[src/rtl/cash_dispenser_if.sv]
// Bus between the ATM controller (master) and the cash dispenser (slave):
// withdrawal request, cash refill strobe, and dispenser status/note pulses.
interface cash_dispenser_if #(
  parameter int WITHDRAW_SIZE = 15,
  parameter int ATM_CAP_SIZE  = 18
);
  // req is a level: the master holds it until busy rises, and the slave
  // accepts it only in IDLE on a cycle with no refill strobe.
  logic                     req;
  logic [WITHDRAW_SIZE-1:0] amount;
  logic                     refill;
  logic [ATM_CAP_SIZE-1:0]  cash_in;
  logic                     busy;
  logic                     note_200;
  logic                     note_100;
  logic                     note_50;
  logic                     done;
  logic                     err;
  logic [1:0]               err_code;
  logic [ATM_CAP_SIZE-1:0]  cash_level;

  modport master (
    output req, amount, refill, cash_in,
    input  busy, note_200, note_100, note_50, done, err, err_code, cash_level
  );

  modport slave (
    input  req, amount, refill, cash_in,
    output busy, note_200, note_100, note_50, done, err, err_code, cash_level
  );
endinterface

[src/rtl/cash_dispenser.sv]
// Cash dispenser: validates a withdrawal against the cash level, then ejects
// notes greedily (200/100/50), one every DIVISOR cycles.
module cash_dispenser #(
  parameter int WITHDRAW_SIZE = 15,
  parameter int ATM_CAP_SIZE  = 18,
  parameter int DIVISOR       = 16,
  parameter int INIT_CASH     = 200000
) (
  input  logic              clk,
  input  logic              rst_n,
  cash_dispenser_if.slave   bus,
  output logic [2:0]        state_o
);

  localparam int DIV_W = (DIVISOR > 1) ? $clog2(DIVISOR) : 1;
  localparam int CW    = (WITHDRAW_SIZE > ATM_CAP_SIZE) ? WITHDRAW_SIZE : ATM_CAP_SIZE;
  localparam logic [DIV_W-1:0]        DIV_LAST = DIV_W'(DIVISOR - 1);
  localparam logic [ATM_CAP_SIZE-1:0] CASH_MAX = '1;
  localparam logic [ATM_CAP_SIZE-1:0] CASH_RST = ATM_CAP_SIZE'(INIT_CASH);

  typedef enum logic [2:0] {
    S_IDLE, S_CHECK, S_DISPENSE, S_DONE, S_ERR
  } state_t;

  state_t                   state_q, state_d;
  logic [WITHDRAW_SIZE-1:0] remaining_q, remaining_d;
  logic [DIV_W-1:0]         div_q, div_d;
  logic [ATM_CAP_SIZE-1:0]  cash_q, cash_d;
  logic [1:0]               code_q, code_d;

  logic [ATM_CAP_SIZE:0]    refill_sum;
  logic [WITHDRAW_SIZE-1:0] note_val;
  logic                     note_fire;
  logic                     amt_invalid;
  logic                     amt_too_big;

  assign refill_sum  = {1'b0, cash_q} + {1'b0, bus.cash_in};
  assign note_val    = (remaining_q >= WITHDRAW_SIZE'(200)) ? WITHDRAW_SIZE'(200) :
                       (remaining_q >= WITHDRAW_SIZE'(100)) ? WITHDRAW_SIZE'(100) :
                                                              WITHDRAW_SIZE'(50);
  assign note_fire   = (state_q == S_DISPENSE) && (div_q == DIV_LAST);
  assign amt_invalid = (remaining_q == '0) ||
                       ((remaining_q % WITHDRAW_SIZE'(50)) != '0);
  assign amt_too_big = CW'(remaining_q) > CW'(cash_q);

  always_ff @(posedge clk or negedge rst_n) begin
    if (!rst_n) begin
      state_q     <= S_IDLE;
      remaining_q <= '0;
      div_q       <= '0;
      cash_q      <= CASH_RST;
      code_q      <= 2'b00;
    end else begin
      state_q     <= state_d;
      remaining_q <= remaining_d;
      div_q       <= div_d;
      cash_q      <= cash_d;
      code_q      <= code_d;
    end
  end

  always_comb begin
    state_d     = state_q;
    remaining_d = remaining_q;
    div_d       = div_q;
    cash_d      = cash_q;
    code_d      = code_q;
    case (state_q)
      S_IDLE: begin
        // Refill wins the cycle; a held req is picked up once refill drops.
        if (bus.refill) begin
          cash_d = refill_sum[ATM_CAP_SIZE] ? CASH_MAX : refill_sum[ATM_CAP_SIZE-1:0];
        end else if (bus.req) begin
          remaining_d = bus.amount;
          div_d       = '0;
          state_d     = S_CHECK;
        end
      end
      S_CHECK: begin
        if (amt_invalid) begin
          code_d  = 2'b01;
          state_d = S_ERR;
        end else if (amt_too_big) begin
          code_d  = 2'b10;
          state_d = S_ERR;
        end else begin
          div_d   = '0;
          state_d = S_DISPENSE;
        end
      end
      S_DISPENSE: begin
        if (note_fire) begin
          div_d       = '0;
          remaining_d = remaining_q - note_val;
          cash_d      = cash_q - ATM_CAP_SIZE'(note_val);
          if (remaining_q == note_val) state_d = S_DONE;
        end else begin
          div_d = div_q + 1'b1;
        end
      end
      S_DONE:  state_d = S_IDLE;
      S_ERR:   state_d = S_IDLE;
      default: state_d = S_IDLE;
    endcase
  end

  assign bus.busy       = (state_q != S_IDLE);
  assign bus.note_200   = note_fire && (note_val == WITHDRAW_SIZE'(200));
  assign bus.note_100   = note_fire && (note_val == WITHDRAW_SIZE'(100));
  assign bus.note_50    = note_fire && (note_val == WITHDRAW_SIZE'(50));
  assign bus.done       = (state_q == S_DONE);
  assign bus.err        = (state_q == S_ERR);
  assign bus.err_code   = (state_q == S_ERR) ? code_q : 2'b00;
  assign bus.cash_level = cash_q;
  assign state_o        = state_q;

endmodule

[src/flat_wrapper.sv]
// flat-port wrapper written by rule: the top's interface ports become plain ports
module cash_dispenser_flat 
#(
  parameter int WITHDRAW_SIZE = 15,
  parameter int ATM_CAP_SIZE  = 18,
  parameter int DIVISOR       = 16,
  parameter int INIT_CASH     = 200000
)
  (clk, rst_n, state_o, bus_req, bus_amount, bus_refill, bus_cash_in, bus_busy, bus_note_200, bus_note_100, bus_note_50, bus_done, bus_err, bus_err_code, bus_cash_level);
  cash_dispenser_if #(.WITHDRAW_SIZE(WITHDRAW_SIZE), .ATM_CAP_SIZE(ATM_CAP_SIZE)) bus_i ();
  input  logic clk;
  input  logic rst_n;
  output logic [2:0] state_o;
  input wire logic [$bits(bus_i.req)-1:0] bus_req;
  input wire logic [$bits(bus_i.amount)-1:0] bus_amount;
  input wire logic [$bits(bus_i.refill)-1:0] bus_refill;
  input wire logic [$bits(bus_i.cash_in)-1:0] bus_cash_in;
  output wire logic [$bits(bus_i.busy)-1:0] bus_busy;
  output wire logic [$bits(bus_i.note_200)-1:0] bus_note_200;
  output wire logic [$bits(bus_i.note_100)-1:0] bus_note_100;
  output wire logic [$bits(bus_i.note_50)-1:0] bus_note_50;
  output wire logic [$bits(bus_i.done)-1:0] bus_done;
  output wire logic [$bits(bus_i.err)-1:0] bus_err;
  output wire logic [$bits(bus_i.err_code)-1:0] bus_err_code;
  output wire logic [$bits(bus_i.cash_level)-1:0] bus_cash_level;
  assign bus_i.req = bus_req;
  assign bus_i.amount = bus_amount;
  assign bus_i.refill = bus_refill;
  assign bus_i.cash_in = bus_cash_in;
  assign bus_busy = bus_i.busy;
  assign bus_note_200 = bus_i.note_200;
  assign bus_note_100 = bus_i.note_100;
  assign bus_note_50 = bus_i.note_50;
  assign bus_done = bus_i.done;
  assign bus_err = bus_i.err;
  assign bus_err_code = bus_i.err_code;
  assign bus_cash_level = bus_i.cash_level;
  cash_dispenser #(.WITHDRAW_SIZE(WITHDRAW_SIZE), .ATM_CAP_SIZE(ATM_CAP_SIZE), .DIVISOR(DIVISOR), .INIT_CASH(INIT_CASH)) u_core (.clk(clk), .rst_n(rst_n), .bus(bus_i), .state_o(state_o));
endmodule
[config.mk]
export PLATFORM = asap7
export DESIGN_NAME = cash_dispenser_flat
export DESIGN_NICKNAME = d
export VERILOG_FILES = /design/src/rtl/cash_dispenser_if.sv /design/src/rtl/cash_dispenser.sv /design/src/flat_wrapper.sv
export SDC_FILE = /design/constraint.sdc
export NUM_CORES = 1
export LEC_CHECK = 0
export ABC_AREA = 0
export BUFFER_PORTS_ARGS = -buffer_cell BUFx2_ASAP7_75t_R
export CELL_PAD_IN_SITES_DETAIL_PLACEMENT = 0
export CELL_PAD_IN_SITES_GLOBAL_PLACEMENT = 1
export CORE_MARGIN = 1
export CORE_UTILIZATION = 40
export CORNER = WC
export CTS_BUF_LIST = BUFx2_ASAP7_75t_R BUFx4_ASAP7_75t_R BUFx8_ASAP7_75t_R
export DETAILED_ROUTE_END_ITERATION = 7
export PLACE_DENSITY = 0.71
export SLEW_MARGIN = 20
export SYNTH_ARGS = -nofsm -noshare
export SYNTH_HDL_FRONTEND = slang
export SYNTH_SLANG_ARGS = --single-unit
[constraint.sdc]
# times in ps, capacitances in fF
create_clock -name clk -period 1660 [get_ports clk]
set_input_delay 83 -clock clk [delete_from_list [all_inputs] [get_ports clk]]
set_output_delay 83 -clock clk [all_outputs]
set_load 2 [all_outputs]
[asap7_excerpts/config.mk]
# Some lines of asap7/config.mk
# The design's config.mk overrides what is set with ?=.
export DONT_USE_CELLS          = *x1p*_ASAP7* *xp*_ASAP7*
export DONT_USE_CELLS          += SDF* ICG*
export IO_PLACER_H             ?= M4
export IO_PLACER_V             ?= M5
export MIN_ROUTING_LAYER       ?= M2
export MIN_CLK_ROUTING_LAYER   ?= M4
export MAX_ROUTING_LAYER       ?= M7
[asap7_excerpts/tech.lef]
# Some lines of asap7/lef/asap7_tech_1x_201209.lef
LAYER M2
  TYPE ROUTING ;
  DIRECTION HORIZONTAL ;
  WIDTH 0.018 ;
  PITCH 0.045 0.036 ;
END M2
LAYER M3
  TYPE ROUTING ;
  DIRECTION VERTICAL ;
  PITCH 0.036 ;
  WIDTH 0.018 ;
END M3
LAYER M4
  TYPE ROUTING ;
  DIRECTION HORIZONTAL ;
  PITCH 0.048 ;
  WIDTH 0.024 ;
END M4
LAYER M5
  TYPE ROUTING ;
  DIRECTION VERTICAL ;
  PITCH 0.048 ;
  WIDTH 0.024 ;
END M5
LAYER M6
  TYPE ROUTING ;
  DIRECTION HORIZONTAL ;
  PITCH 0.064 ;
  WIDTH 0.032 ;
END M6
LAYER M7
  TYPE ROUTING ;
  DIRECTION VERTICAL ;
  PITCH 0.064 ;
  WIDTH 0.032 ;
  TYPE ROUTING ;
  DIRECTION VERTICAL ;
END M7
# Some lines of asap7/lef/asap7sc7p5t_28_R_1x_220121a.lef
SITE asap7sc7p5t
  CLASS CORE ;
  SIZE 0.054 BY 0.270 ;
END asap7sc7p5t
[asap7_excerpts/setRC.tcl]
# Some lines of asap7/setRC.tcl
# Resistance in kohm and capacitance in fF, per um of wire. Final timing uses extracted values instead.
set_layer_rc -layer M2 -resistance 4.62311E-02 -capacitance 1.84542E-01
set_layer_rc -layer M3 -resistance 3.63251E-02 -capacitance 1.53955E-01
set_layer_rc -layer M4 -resistance 2.03083E-02 -capacitance 1.89434E-01
set_layer_rc -layer M5 -resistance 1.93005E-02 -capacitance 1.71593E-01
set_layer_rc -layer M6 -resistance 1.18619E-02 -capacitance 1.76146E-01
set_layer_rc -layer M7 -resistance 1.25311E-02 -capacitance 1.47030E-01
set_wire_rc -signal -resistance 3.23151E-02 -capacitance 1.73323E-01
set_wire_rc -clock -resistance 5.13971E-02 -capacitance 1.44549E-01
[asap7_excerpts/cells.lib]
/* Parts of the Liberty data used for synthesis and timing (excerpt, values as in the source). It
   holds, for a selection of cell families, the type with the most instances after synthesis of run
   1. Some cells of the worst setup path after synthesis of run 1 are included. Some of that path's
   arcs have their delay table, in full. Where several tables fit an arc's edges, the slowest sets
   its delay; tables that set no delay on this path are left out. Further tables are examples, with
   their first few index points only. Units and nominal conditions, the same in each file, are given
   once. Other cells, attributes and tables are omitted. */
/* asap7/lib/NLDM/asap7sc7p5t_AO_RVT_SS_nldm_211120.lib.gz */
library (asap7sc7p5t_AO_RVT_SS_nldm_211120) {
  delay_model : table_lookup;
  capacitive_load_unit (1,ff);
  leakage_power_unit : "1pW";
  time_unit : "1ps";
  voltage_unit : "1V";
  nom_temperature : 100;
  nom_voltage : 0.63;
  operating_conditions (PVT_0P63V_100C) {
    process : 1;
    temperature : 100;
    voltage : 0.63;
  }
  lu_table_template (delay_template_7x7_x1) {
    variable_1 : input_net_transition;
    variable_2 : total_output_net_capacitance;
  }
  power_lut_template (power_template_7x7_x1) {
    variable_1 : input_transition_time;
    variable_2 : total_output_net_capacitance;
  }
  cell (AO21x1_ASAP7_75t_R) {
    area : 0.08748;
    leakage_power () {
      value : 1595.57;
    }
    pin (Y) {
      direction : output;
      function : "(A1 * A2) + (B)";
      max_capacitance : 46.08;
      internal_power () {
        related_pin : "B";
        when : "(!A1 * !A2)";
        rise_power (power_template_7x7_x1) {
          index_1 ("5, 10");
          index_2 ("0.72, 1.44, 2.88");
          values ( \
            "0.0825674, 0.085276, 0.087346", \
            "0.0801757, 0.0829891, 0.0852547" \
          );
        }
      }
    }
    pin (A1) {
      direction : input;
      capacitance : 0.514506;
    }
    pin (A2) {
      direction : input;
      capacitance : 0.528252;
    }
    pin (B) {
      direction : input;
      capacitance : 0.529141;
    }
  }
  cell (AO32x1_ASAP7_75t_R) {
    area : 0.11664;
    pin (Y) {
      direction : output;
      function : "(A1 * A2 * A3) + (B1 * B2)";
      max_capacitance : 46.08;
      timing () {
        related_pin : "B1";
        timing_sense : positive_unate;
        timing_type : combinational;
        when : "(A1 * A2 * !A3 * B2)";
        cell_fall (delay_template_7x7_x1) {
          index_1 ("5, 10, 20, 40, 80, 160, 320");
          index_2 ("0.72, 1.44, 2.88, 5.76, 11.52, 23.04, 46.08");
          values ( \
            "42.4077, 47.6531, 56.3543, 71.5265, 100.015, 156, 267.51", \
            "43.5939, 48.8593, 57.5465, 72.7447, 101.227, 157.206, 268.717", \
            "46.2675, 51.5442, 60.2453, 75.4225, 103.915, 159.905, 271.419", \
            "52.4547, 57.7129, 66.4182, 81.6051, 110.09, 166.094, 277.609", \
            "63.6341, 69.0472, 77.8756, 93.0888, 121.569, 177.592, 289.085", \
            "79.5683, 85.2934, 94.5425, 110.24, 139.163, 195.131, 306.596", \
            "100.477, 106.765, 116.512, 132.692, 161.716, 218.307, 329.899" \
          );
        }
      }
    }
    pin (A1) {
      direction : input;
      capacitance : 0.466978;
    }
    pin (A2) {
      direction : input;
      capacitance : 0.382854;
    }
    pin (A3) {
      direction : input;
      capacitance : 0.431154;
    }
    pin (B1) {
      direction : input;
      capacitance : 0.415392;
    }
    pin (B2) {
      direction : input;
      capacitance : 0.373094;
    }
  }
}
/* asap7/lib/NLDM/asap7sc7p5t_INVBUF_RVT_SS_nldm_220122.lib.gz */
library (asap7sc7p5t_INVBUF_RVT_SS_nldm_211120) {
  lu_table_template (delay_template_7x7_x1) {
    variable_1 : input_net_transition;
    variable_2 : total_output_net_capacitance;
  }
  cell (BUFx6f_ASAP7_75t_R) {
    area : 0.1458;
    pin (Y) {
      direction : output;
      function : "A";
      max_capacitance : 184.32;
      timing () {
        related_pin : "A";
        timing_sense : positive_unate;
        timing_type : combinational;
        cell_fall (delay_template_7x7_x1) {
          index_1 ("5, 10, 20, 40, 80, 160, 320");
          index_2 ("2.88, 5.76, 11.52, 23.04, 46.08, 92.16, 184.32");
          values ( \
            "23.4347, 26.8166, 32.4494, 42.4492, 61.4884, 99.0754, 174.014", \
            "25.3251, 28.6431, 34.2268, 44.2316, 63.2571, 100.827, 175.808", \
            "28.8082, 32.1925, 37.8381, 47.8333, 66.8814, 104.484, 179.415", \
            "35.6888, 39.0962, 44.7122, 54.6717, 73.7153, 111.175, 186.126", \
            "45.8207, 49.4843, 55.4354, 65.6246, 84.6795, 122.125, 197.015", \
            "59.1864, 63.2342, 69.599, 80.1976, 99.4632, 136.81, 211.456", \
            "76.2117, 80.7925, 87.8708, 99.0524, 118.571, 156.154, 230.7" \
          );
        }
      }
    }
    pin (A) {
      direction : input;
      capacitance : 1.11924;
    }
  }
  cell (INVx1_ASAP7_75t_R) {
    area : 0.04374;
    leakage_power () {
      value : 707.158;
    }
    pin (Y) {
      direction : output;
      function : "!A";
      max_capacitance : 46.08;
    }
    pin (A) {
      direction : input;
      capacitance : 0.578766;
    }
  }
}
/* asap7/lib/NLDM/asap7sc7p5t_SIMPLE_RVT_SS_nldm_211120.lib.gz */
library (asap7sc7p5t_SIMPLE_RVT_SS_nldm_211120) {
  lu_table_template (delay_template_7x7_x1) {
    variable_1 : input_net_transition;
    variable_2 : total_output_net_capacitance;
  }
  cell (NAND2x1_ASAP7_75t_R) {
    area : 0.08748;
    leakage_power () {
      value : 1019.9;
    }
    pin (Y) {
      direction : output;
      function : "(!A) + (!B)";
      max_capacitance : 46.08;
    }
    pin (A) {
      direction : input;
      capacitance : 0.924899;
    }
    pin (B) {
      direction : input;
      capacitance : 0.924444;
    }
  }
  cell (OR3x1_ASAP7_75t_R) {
    area : 0.08748;
    pin (Y) {
      direction : output;
      function : "(A) + (B) + (C)";
      max_capacitance : 46.08;
      timing () {
        related_pin : "C";
        timing_sense : positive_unate;
        timing_type : combinational;
        cell_fall (delay_template_7x7_x1) {
          index_1 ("5, 10, 20, 40, 80, 160, 320");
          index_2 ("0.72, 1.44, 2.88, 5.76, 11.52, 23.04, 46.08");
          values ( \
            "43.1336, 48.6578, 57.6897, 73.1781, 101.795, 157.706, 269.092", \
            "44.2832, 49.8127, 58.8612, 74.3498, 102.966, 158.86, 270.26", \
            "46.2898, 51.8108, 60.8392, 76.32, 104.954, 160.882, 272.265", \
            "49.9615, 55.4759, 64.4735, 79.9924, 108.598, 164.506, 275.89", \
            "55.8616, 61.5917, 70.8082, 86.4769, 115.17, 171.063, 282.463", \
            "63.9555, 70.0792, 79.7669, 95.8531, 124.937, 181.136, 292.48", \
            "75.9836, 82.5547, 92.858, 109.67, 139.301, 195.703, 307.468" \
          );
        }
      }
    }
    pin (A) {
      direction : input;
      capacitance : 0.549179;
    }
    pin (B) {
      direction : input;
      capacitance : 0.510903;
    }
    pin (C) {
      direction : input;
      capacitance : 0.511424;
    }
  }
}
== Word-level counts from Yosys, hierarchy flattened ==
Cells that the tools add are included.

* Register bits: 42
* Output and inout port bits: 29
* Logic and storage cells: 72
* Input port bits: 37

* Divide/modulo/power cells: 1
* Equal/unequal tests: 16
* Reductions and logical operators: 17
* Order comparisons: 3
* Add/sub/neg operators: 4
* Multiplexer cells: 26

{| class="wikitable"
|+ Operator list
! operator !! number
|-
| $mux 15 || 4
|-
| $mux 18 || 3
|-
| $pmux 18 s2 || 1
|-
| $pmux 15 s2 || 1
|-
| $mux 4 || 5
|-
| $add 18x18->19 || 1
|-
| $gt 15x18->1 || 1
|-
| $mux 3 || 6
|-
| $sub 18x15->18 || 1
|-
| $eq 15x15->1 || 1
|-
| $eq 15x6->1 const B || 1
|-
| $eq 15x7->1 const B || 1
|-
| $eq 15x8->1 const B || 1
|-
| $ge 15x7->1 const B || 1
|-
| $ge 15x8->1 const B || 1
|-
| $logic_not 15->1 || 1
|-
| $mod 15x6->15 const B || 1
|-
| $reduce_bool 15->1 || 1
|-
| $sub 15x15->15 || 1
|-
| $ne 2x2->1 const B || 6
|-
| $pmux 4 s3 || 1
|-
| $pmux 3 s3 || 1
|-
| $reduce_and 4->1 || 2
|-
| $mux 7 || 1
|-
| other kinds (15) || 23
|}

== Logic depth before layout (Yosys ltp) ==
Gate-level depths: netlist of run 1.

* Word-level depth: 7
* Mapped depth: 23

== Least setup slack after synthesis of run 1 ==
No wires, ideal clock.

* Path type: flip-flop to flip-flop
* Start point: register u_core.remaining_q[14]
* End point: register u_core.div_q[0]
* Stages on the path, launching flop included: 23
* Data required time: 1646.9 ps
* Path slack: 463.5 ps
* Setup time: 13.1 ps
* Arrival time: 1183.4 ps
* Buffers on the path: 4
* Path through: DFFASRHQNx1 BUFx6f BUFx6f OR4x1 AND2x4 AO21x1 AO221x1 AO32x1 XNOR2x1 AOI22x1 OR4x1 AND4x2 AND5x1 AO221x1 BUFx6f OA31x2 AND4x1 BUFx6f NOR3x1 OR5x1 AO32x1 OR3x1 AO221x1

* Word-level cells in the longest chain between the ends: 5

{| class="wikitable"
|+ RTL lines
! item !! RTL line !! source
|-
| start: declaration || cash_dispenser.sv:26 || <nowiki>logic [WITHDRAW_SIZE-1:0] remaining_q, remaining_d;</nowiki>
|-
| start signal: assignment || cash_dispenser.sv:55 || <nowiki>remaining_q <= remaining_d;</nowiki>
|-
| $mod 15x6->15 || cash_dispenser.sv:43 || <nowiki>((remaining_q % WITHDRAW_SIZE'(50)) != '0);</nowiki>
|-
| $reduce_bool 15->1 || cash_dispenser.sv:43 ||
|-
| $logic_or 1x1->1 || cash_dispenser.sv:42 || <nowiki>assign amt_invalid = (remaining_q == '0) ||</nowiki>
|-
| $ne 2x2->1 (no line) || n/a ||
|-
| $reduce_and 5->1 (no line) (*) || n/a ||
|-
| end signal: assignment || cash_dispenser.sv:56 || <nowiki>div_q <= div_d;</nowiki>
|-
| end: declaration || cash_dispenser.sv:27 || <nowiki>logic [DIV_W-1:0] div_q, div_d;</nowiki>
|}

Mark *: on every way between the ends. The rest lies on a longest branch, timed or not.
A chain may end at the register's enable or synchronous reset.

== Worst setup path after layout of run 1 ==
* Start point: register u_core.remaining_q[13]
* End point: register u_core.state_q[1], in the netlist u_core.state_o[1]

* Word-level cells in the longest chain between the ends: 6

{| class="wikitable"
|+ RTL lines
! item !! RTL line !! source
|-
| branches (longest 6 deep; another with $mod 15x6->15) || n/a ||
|-
| end signal: assignment || cash_dispenser.sv:54 || <nowiki>state_q <= state_d;</nowiki>
|-
| end: declaration || cash_dispenser.sv:25 || <nowiki>state_t state_q, state_d;</nowiki>
|}

Several ways; the timed one is not identified.

== Cells and area after synthesis of run 1, for the excerpt's cell types ==
{| class="wikitable"
|+ Instances and area
! cell !! number !! area of all instances (µm²)
|-
| INVx1 || 70 || 3.062
|-
| AO21x1 || 64 || 5.599
|-
| NAND2x1 || 59 || 5.161
|-
| OR3x1 || 37 || 3.237
|-
| AO32x1 || 15 || 1.750
|-
| BUFx6f || 5 || 0.729
|-
| types not in the excerpt (39) || 496 || 70.232
|-
| total || 746 || 89.769
|}

== Cell delays on the worst setup path before layout of run 1 ==
No wires, ideal clock.

* Path type: flip-flop to flip-flop
* Clock arrival at the launching flip-flop: 0.0 ps

{| class="wikitable"
|+ Arcs
! cell !! timing arc !! edge in and out !! input slew (ps) !! fanout !! output load (fF) !! arc delay (ps)
|-
| DFFASRHQNx1 || CLK to QN || rise to fall || 0.0 || 1 || 1.12 || 83.7
|-
| BUFx6f || A to Y || fall to fall || 40.5 || 8 || 6.03 || 39.5
|-
| BUFx6f || A to Y || fall to fall || 18.1 || 10 || 6.22 || 32.0
|-
| OR4x1 || C to Y || fall to fall || 17.8 || 4 || 3.75 || 79.7
|-
| AND2x4 || B to Y || fall to fall || 52.3 || 3 || 1.97 || 41.4
|-
| AO21x1 || A1 to Y || fall to fall || 13.9 || 2 || 1.26 || 35.7
|-
| AO221x1 || C to Y || fall to fall || 20.7 || 5 || 2.74 || 61.9
|-
| AO32x1 || A1 to Y || fall to fall || 38.7 || 4 || 3.15 || 63.5
|-
| XNOR2x1 || B to Y || fall to fall || 41.6 || 6 || 3.79 || 52.7
|-
| AOI22x1 || B1 to Y || fall to rise || 50.0 || 9 || 6.27 || 65.2
|-
| OR4x1 || C to Y || rise to rise || 105.1 || 2 || 1.02 || 46.6
|-
| AND4x2 || B to Y || rise to rise || 22.2 || 5 || 3.63 || 64.6
|-
| AND5x1 || C to Y || rise to rise || 42.0 || 2 || 1.26 || 67.7
|-
| AO221x1 || C to Y || rise to rise || 33.2 || 1 || 1.12 || 38.2
|-
| BUFx6f || A to Y || rise to rise || 26.8 || 10 || 5.99 || 32.3
|-
| OA31x2 || A2 to Y || rise to rise || 20.7 || 4 || 1.98 || 44.4
|-
| AND4x1 || C to Y || rise to rise || 27.1 || 1 || 1.12 || 50.9
|-
| BUFx6f || A to Y || rise to rise || 29.0 || 9 || 6.75 || 33.9
|-
| NOR3x1 || A to Y || rise to fall || 22.5 || 1 || 0.43 || 16.3
|-
| OR5x1 || D to Y || fall to fall || 23.5 || 1 || 0.42 || 70.2
|-
| AO32x1 || B1 to Y || fall to fall || 22.7 || 2 || 1.05 || 49.5
|-
| OR3x1 || C to Y || fall to fall || 22.2 || 6 || 3.37 || 63.9
|-
| AO221x1 || B1 to Y || fall to fall || 44.4 || 1 || 0.52 || 49.6
|}

* Arrival time: 1183.4 ps
* Data required time: 1646.9 ps
* Path slack: 463.5 ps

==> metrics.txt, run 1 <==
outcome completed; TritonCTS clock tree built; GR Overflow Total 0; CTS buffer count 5; DRT Pass-1 Iters 4; H-tree Lvls 2; Clk Latency, worst-skew pair 86 ps; vias in the first global route 6672; setup TNS 0 ps; simple-gate share of the synthesized area 25.68%; R2R cell count 19; Total Routed Length 2125 um; Tcrit/Tclk final 86.08%; adder-cell share of the synthesized area 7.520%; DR vias 7433; Overall Global Routing Usage 8.804%; fin crit period 1429 ps; Critical Path Sink Type flip-flop; maxcap violations 0; RSZ-0062 raised after global routing no; CP Launch Type flip-flop; cell taking the most area after synthesis DFFASRHQNx1; largest cells by area after synthesis DFFASRHQNx1, XNOR2x2, AO21x1; vias per cell 8.018; first-pass GRT wire length 3344 um; Die Height 16.98 um; core region area 221.3 um^2; Hold Path Class in -> async; # nets final 861; Rel. slew slack 23.21%; Ports 66; Post-DP HPWL 1661 um; Async SR Flop Fraction 100.0%; Die X 16.98 um; setup bufs post-CTS 0; root buf cell BUFx4; Most used DFF post-synth DFFASRHQNx1; fillers 1200; WL M2 820 um; fmax 699.8 MHz; synthesized flop and latch total 42; clock sink total 42; M3 WL 1121 um; xor/xnor cell area share of the yosys netlist 7.699%; largest family of logic cells by synthesized area compound AO/OA/AOI/OAI gates; initial core utilization 40.56%; area grow syn2layout 7.861%; DR WL M4 143 um; worst slew pin tran 245.7 ps; sequential fraction of the synthesis area 17.74%; 1st-iter DRT viols 192; Hold Buf Count CTS 0; Rows 55; Cell variety after synth 45; Clock Skew 6.429 ps; CTS clk-pin slew, worst paths 41 ps; Yosys Warn Count 1; share of the synthesized area in the top cell type 17.74%; Crit Path Class reg -> reg; final hold violations 0; commonest cells after routing, fill and taps aside BUFx2, INVx1, AO21x1; ANT cells 0; Crit Path Max Fanout 19; cell area after synthesis 89.77 um^2; CTS resizes 0; largest net degree at the start of global routing 34; cell count after synthesis 746; post-synthesis compound-gate area fraction 33.30%; WP data required 1711 ps; maximum clock path buffer count 2; commonest non-fill, non-tap cell in the layout BUFx2; fraction of layout cells with a size suffix above 1 34.88%; Pins Over Slew Limit 0; syn_area_per_cell 0.1203 um^2; Residual DRC 0; Multi-input gate area 66.60 um^2; number of port buffers 65; Crit path arrival time 1480 ps; Final setup viols 0; Die ar. 288.3 um^2; WL/cell 2.292 um; gp weighted congestion 0.6136; Reg area 15.92 um^2; Antenna Nets Post-Route 0
==> registers in the layout, summed over array words and instances (netlist names) <==
signal,count
u_core.bus.cash_level,18
u_core.remaining_q,15
u_core.code_q,2
u_core.div_q,4
u_core.state_o,3
==> Yosys cell counts, types with 2 or more instances <==
cell type / number
NOR3x1: 6
AO32x1: 15
OA211x2: 21
NAND2x1: 59
AND4x1: 16
XNOR2x2: 36
AND3x1: 29
OR3x1: 37
OA22x2: 5
AO221x1: 17
AOI22x1: 26
NOR2x1: 21
OAI21x1: 30
INVx1: 70
BUFx4f: 2
BUFx3: 3
AOI211x1: 3
BUFx2: 40
NAND3x1: 4
FAx1: 8
OA21x2: 24
OA31x2: 3
OAI22x1: 6
OR4x1: 9
OR2x2: 19
DFFASRHQNx1: 42
AO22x1: 6
XOR2x2: 6
AND2x2: 40
AOI21x1: 10
AND5x1: 4
AO31x2: 2
AO211x2: 5
AO21x1: 64
BUFx6f: 5
OR5x1: 2
AOI221x1: 5
MAJx2: 39
==> per-stage QoR <==
stage	area (um^2)	worst slack [ps]	hold WS [ps]	instances	utilization, %
floorplan	91.56	463.5	40.16	787	-
global placement	95.88	276.8	88.71	919	43.32
detailed placement	95.88	254.5	89.96	919	43.32
CTS	96.83	244.0	5.671	927	43.75
global route	96.83	189.6	3.185	927	43.75
finish	96.83	231.1	4.820	927	43.75
==> critical path, cell delays in order, from the launching register on <==
cell	delay (ps)
DFFASRHQNx1	188
INVx1	68
AND4x1	68
AOI211x1	45
AO21x1	62
AO221x1	64
AO32x1	67
XNOR2x1	57
AOI22x1	75
OR4x1	51
AND4x2	68
AND5x1	70
AO221x1	80
OA31x2	73
AND4x1	95
NOR3x1	35
OR5x1	73
AO32x1	52
OR3x1	69
OAI21x1	25
==> worst paths after layout <==
check	startpoint	slack, ps	to
max reg2reg	u_core.remaining_q[13]$_DFFE_PN0P_	231	u_core.state_o[1]$_DFFE_PN0P_
min in group clk	bus_amount[0]	23	u_core.remaining_q[0]$_DFFE_PN0P_
min reg2reg	u_core.code_q[1]$_DFFE_PN0P_	88	u_core.code_q[1]$_DFFE_PN0P_
max	u_core.remaining_q[13]$_DFFE_PN0P_	231	u_core.state_o[1]$_DFFE_PN0P_
min	rst_n	5	u_core.code_q[1]$_DFFE_PN0P_
max in group asynchronous	rst_n	1430	u_core.bus.cash_level[10]$_DFFE_PN1P_
==> cell families (layout without fill, tap and decap cells) <==
family                     count (synthesis)  after routing
and+or+nand+nor                          248            248
AOI/OAI and AO/OA                        245            245
buffers and inverters                    120            150
adders and majority gates                 47             47
xor gates and xnor gates                  43             43
DFF                                       42             42
other                                      1             42
==> routing by layer <==
metal / vias to the layer above / share of wire, % / GRT usage [%]
M4: 47 / 6.7 / 1.512
M5: 0 / 1.8 / 1.396
M3: 389 / 53 / 19.45
M7: - / 0 / 0
M6: 0 / 0 / 0
M1: 2782 / - / -
M2: 4215 / 39 / 19.90
==> layout make-up <==
class,count,share of cell area [%]
clock buffer,5,0.5270
clock inverter,3,0.4517
inverter,70,3.162
multi-input combinational,583,68.78
sequential,42,16.44
tap,110,3.313
tie,42,1.897
timing repair buffer,72,5.421
Power of run 1 is not shown: default switching activity piles up to over one toggle a cycle in this logic, so the estimate is an artifact.
==> inputs of run 2 (changes only) <==
--- a/config.mk
+++ b/config.mk
@@ -14,6 +14,7 @@
 export CORNER = WC
 export CTS_BUF_LIST = BUFx2_ASAP7_75t_R BUFx4_ASAP7_75t_R BUFx8_ASAP7_75t_R
 export DETAILED_ROUTE_END_ITERATION = 7
+export MAX_ROUTING_LAYER = M5
 export PLACE_DENSITY = 0.71
 export SLEW_MARGIN = 20
 export SYNTH_ARGS = -nofsm -noshare
==> metrics.txt, run 2 (synthesis results as in run 1) <==
fraction of layout cells with a size suffix above 1 34.88%; # nets final 861; fmax 699.3 MHz; Ports 66; DR WL M4 127 um; largest net degree at the start of global routing 34; DRT Pass-1 Iters 4; M3 WL 1120 um; Hold Path Class in -> async; Critical Path Sink Type flip-flop; Rows 55; core region area 221.3 um^2; Pins Over Slew Limit 0; WP data required 1712 ps; clock sink total 42; maxcap violations 0; ANT cells 0; Die Height 16.98 um; worst slew pin tran 245.2 ps; max reg flops 18; Clk Latency, worst-skew pair 86 ps; Crit Path Max Fanout 19; Clock Skew 6.034 ps; Total Routed Length 2131 um; initial core utilization 40.56%; WL M2 845 um; RSZ-0062 raised after global routing no; R2R setup slack 230 ps; final hold violations 0; 1st-iter DRT viols 178; vias in the first global route 6658; worst r2r src u_core.remaining_q[13]$_DFFE_PN0P_; Rel. slew slack 23.37%; area grow syn2layout 7.861%; R2R cell count 19; Post-DP HPWL 1667 um; Antenna Nets Post-Route 0; commonest non-fill, non-tap cell in the layout BUFx2; maximum clock path buffer count 2; H-tree Lvls 2; Hold Buf Count CTS 0; Tcrit/Tclk final 86.15%; vias per cell 7.960; Final setup viols 0; GR Overflow Total 0; TritonCTS clock tree built; first-pass GRT wire length 3364 um; CP Launch Type flip-flop; setup TNS 0 ps; root buf cell BUFx4; fin crit period 1430 ps; outcome completed; Crit path arrival time 1482 ps; CTS buffer count 5; Crit Path Class reg -> reg; Residual DRC 0; commonest cells after routing, fill and taps aside BUFx2, INVx1, AO21x1; Die ar. 288.3 um^2; Overall Global Routing Usage 11.58%; number of port buffers 65; setup bufs post-CTS 0; WL/cell 2.299 um; terminus of the critical flop-to-flop path u_core.state_o[1]$_DFFE_PN0P_; DR vias 7379; gp weighted congestion 0.6822; CTS clk-pin slew, worst paths 43 ps; Die X 16.98 um; CTS resizes 0
-- run 2: cell counts in the layout (fill, tap and decap cells not counted) --
No cell type changed its count.
-- run 2: worst max path at each step --
stage,from,to,slack [ps],cells past startpoint
6_report,u_core.remaining_q[13]$_DFFE_PN0P_,u_core.state_o[1]$_DFFE_PN0P_,230,19
5_1_grt,u_core.remaining_q[11]$_DFFE_PN0P_,u_core.state_o[1]$_DFFE_PN0P_,192,19
4_1_cts,u_core.remaining_q[13]$_DFFE_PN0P_,u_core.state_o[1]$_DFFE_PN0P_,247,19
3_5_place_dp,u_core.remaining_q[13]$_DFFE_PN0P_,u_core.state_o[1]$_DFFE_PN0P_,255,19
3_3_place_gp,u_core.remaining_q[13]$_DFFE_PN0P_,u_core.div_q[0]$_DFFE_PN0P_,277,19
2_1_floorplan,u_core.remaining_q[14]$_DFFE_PN0P_,u_core.div_q[0]$_DFFE_PN0P_,463,22
-- run 2: final cells by class --
type / count / area [um^2]
Sequential cell: 42 / 15.92
Timing Repair Buffer: 72 / 5.249
Tie cell: 42 / 1.837
Clock inverter: 3 / 0.4374
Fill cell: 1183 / 124.5
Multi-Input combinational cell: 583 / 66.60
Clock buffer: 5 / 0.5103
Tap cell: 110 / 3.208
Inverter: 70 / 3.062
-- run 2: critical path, cell delays in order (launching register included) --
cell         delay [ps]
DFFASRHQNx1         188
INVx1                67
AND4x1               68
AOI211x1             45
AO21x1               63
AO221x1              64
AO32x1               67
XNOR2x1              57
AOI22x1              75
OR4x1                51
AND4x2               68
AND5x1               70
AO221x1              80
OA31x2               72
AND4x1               97
NOR3x1               35
OR5x1                73
AO32x1               52
OR3x1                69
OAI21x1              25
-- run 2: metal layers --
metal  vias up  GRT usage [%]  part of all wire, %
M1        2782              -                    -
M2        4207          20.50                   40
M3         349          19.56                   53
M4          41          1.334                  6.0
M5           0          1.325                  1.8
M6           0              -                    0
M7           -              -                    0
-- run 2: stage by stage --
step / cells / hold slack [ps] / cell area, um^2 / worst slack (ps) / utilization, %
5_1_grt: 927 / 3.260 / 96.83 / 192.5 / 43.75
2_1_floorplan: 787 / 40.16 / 91.56 / 463.5 / -
6_report: 927 / 5.941 / 96.83 / 229.9 / 43.75
3_5_place_dp: 919 / 90.24 / 95.88 / 254.8 / 43.32
3_3_place_gp: 919 / 88.72 / 95.88 / 276.7 / 43.32
4_1_cts: 927 / 5.775 / 96.83 / 246.9 / 43.75
Power of run 2 is left out for the same reason.
==> inputs of run 3 (changes only) <==
--- a/config.mk
+++ b/config.mk
@@ -6,7 +6,7 @@
 export NUM_CORES = 1
 export LEC_CHECK = 0
 export ABC_AREA = 0
-export BUFFER_PORTS_ARGS = -buffer_cell BUFx2_ASAP7_75t_R
+export BUFFER_PORTS_ARGS = -buffer_cell BUFx4_ASAP7_75t_R
 export CELL_PAD_IN_SITES_DETAIL_PLACEMENT = 0
 export CELL_PAD_IN_SITES_GLOBAL_PLACEMENT = 1
 export CORE_MARGIN = 1
==> metrics.txt, run 3 (synthesis results as in run 1) <==
maxcap violations 0; ANT cells 0; CTS buffer count 5; CTS resizes 0; setup bufs post-CTS 0; Ports 66; WL/cell 2.346 um; DR WL M4 146 um; first-pass GRT wire length 3441 um; clock sink total 42; Post-DP HPWL 1663 um; TritonCTS clock tree built; Rows 55; fraction of layout cells with a size suffix above 1 34.96%; Hold Buf Count CTS 0; maximum clock path buffer count 2; max reg flops 18; Clk Latency, worst-skew pair 85 ps; Crit-path slowest cell DFFASRHQNx1; Final setup viols 0; Crit path buffers/inverters 0; Antenna Nets Post-Route 0; vias per cell 8.016; initial core utilization 40.56%; WL M2 830 um; M3 Use GR 20.24%; GR Layer Usage M4 1.347%; crit-path cells NAND2x1 > AOI221x1 > AO31x2 > AO21x1 > OR3x1 > AO32x1 > XNOR2x1 > AOI22x1 > OR4x1 > AND4x2 > AND5x1 > AO221x1 > OA31x2 > AND4x1 > NOR3x1 > OR5x1 > AO32x1 > OR3x1 > AO221x1; Clock Skew 5.752 ps; CTS clk-pin slew, worst paths 43 ps; DR vias 7439; M2 usage 20.79%; fin crit period 1422 ps; Die Height 16.98 um; slowest stage delay, CP 185 ps; fmax 703.5 MHz; largest net degree at the start of global routing 45; core region area 221.3 um^2; CP Launch Type flip-flop; busiest layer in global routing M2; area grow syn2layout 10.00%; root buf cell BUFx4; Pins Over Slew Limit 0; Hold Path Class in -> async; Crit path arrival time 1502 ps; GR Overflow Total 0; R2R cell count 19; vias in the first global route 6949; Rel. slew slack 23.10%; outcome completed; Crit Path Class reg -> reg; worst slew pin tran 246.1 ps; commonest cells after routing, fill and taps aside INVx1, BUFx4, AO21x1; RSZ-0062 raised after global routing no; # nets final 862; Worst path top cell family by delay simple AND/OR/NAND/NOR gates; Die ar. 288.3 um^2; Overall Global Routing Usage 11.87%; gp weighted congestion 0.6727; Total Routed Length 2177 um; Crit Path Max Fanout 16; Critical Path Sink Type flip-flop; Residual DRC 0; WP data required 1741 ps; Die X 16.98 um; M3 WL 1159 um; number of port buffers 65; Tcrit/Tclk final 85.63%; setup TNS 0 ps; DRT Pass-1 Iters 4; H-tree Lvls 2; 1st-iter DRT viols 269; final hold violations 0; Worst path depth 19
run 3: final timing paths:
check | startpoint | end | slack (ps)
max reg2reg | u_core.remaining_q[11]$_DFFE_PN0P_ | u_core.div_q[0]$_DFFE_PN0P_ | 238
max | u_core.remaining_q[11]$_DFFE_PN0P_ | u_core.div_q[0]$_DFFE_PN0P_ | 238
max in group asynchronous | rst_n | u_core.bus.cash_level[8]$_DFFE_PN1P_ | 1538
min in group clk | bus_amount[8] | u_core.remaining_q[8]$_DFFE_PN0P_ | 34
min | rst_n | u_core.div_q[2]$_DFFE_PN0P_ | 17
min reg2reg | u_core.code_q[1]$_DFFE_PN0P_ | u_core.code_q[1]$_DFFE_PN0P_ | 89
run 3: area by class of cell:
type / count / area, um^2
Inverter: 70 / 3.062
Timing Repair Buffer: 73 / 7.290
Sequential cell: 42 / 15.92
Multi-Input combinational cell: 583 / 66.60
Tap cell: 110 / 3.208
Clock inverter: 2 / 0.1458
Clock buffer: 6 / 0.6853
Fill cell: 1172 / 122.6
Tie cell: 42 / 1.837
run 3: layer usage:
metal / part of all wire [%] / up-vias
M1: - / 2785
M2: 38 / 4209
M3: 53 / 403
M4: 6.7 / 42
M5: 1.9 / 0
M6: 0 / 0
M7: 0 / -
run 3: stage by stage:
| stage | cells | instance area [um^2] | setup WS, ps | hold slack (ps) | util [%] |
|---|---|---|---|---|---|
| CTS | 926 | 98.55 | 241.7 | 22.60 | 44.53 |
| floorplan | 787 | 91.56 | 463.5 | 40.16 | - |
| finish | 928 | 98.75 | 238.5 | 17.09 | 44.62 |
| detailed placement | 918 | 97.72 | 249.4 | 90.02 | 44.15 |
| global route | 928 | 98.75 | 195.1 | 22.32 | 44.62 |
| global placement | 918 | 97.72 | 275.6 | 87.97 | 44.15 |
Power of run 3 is left out for the same reason.
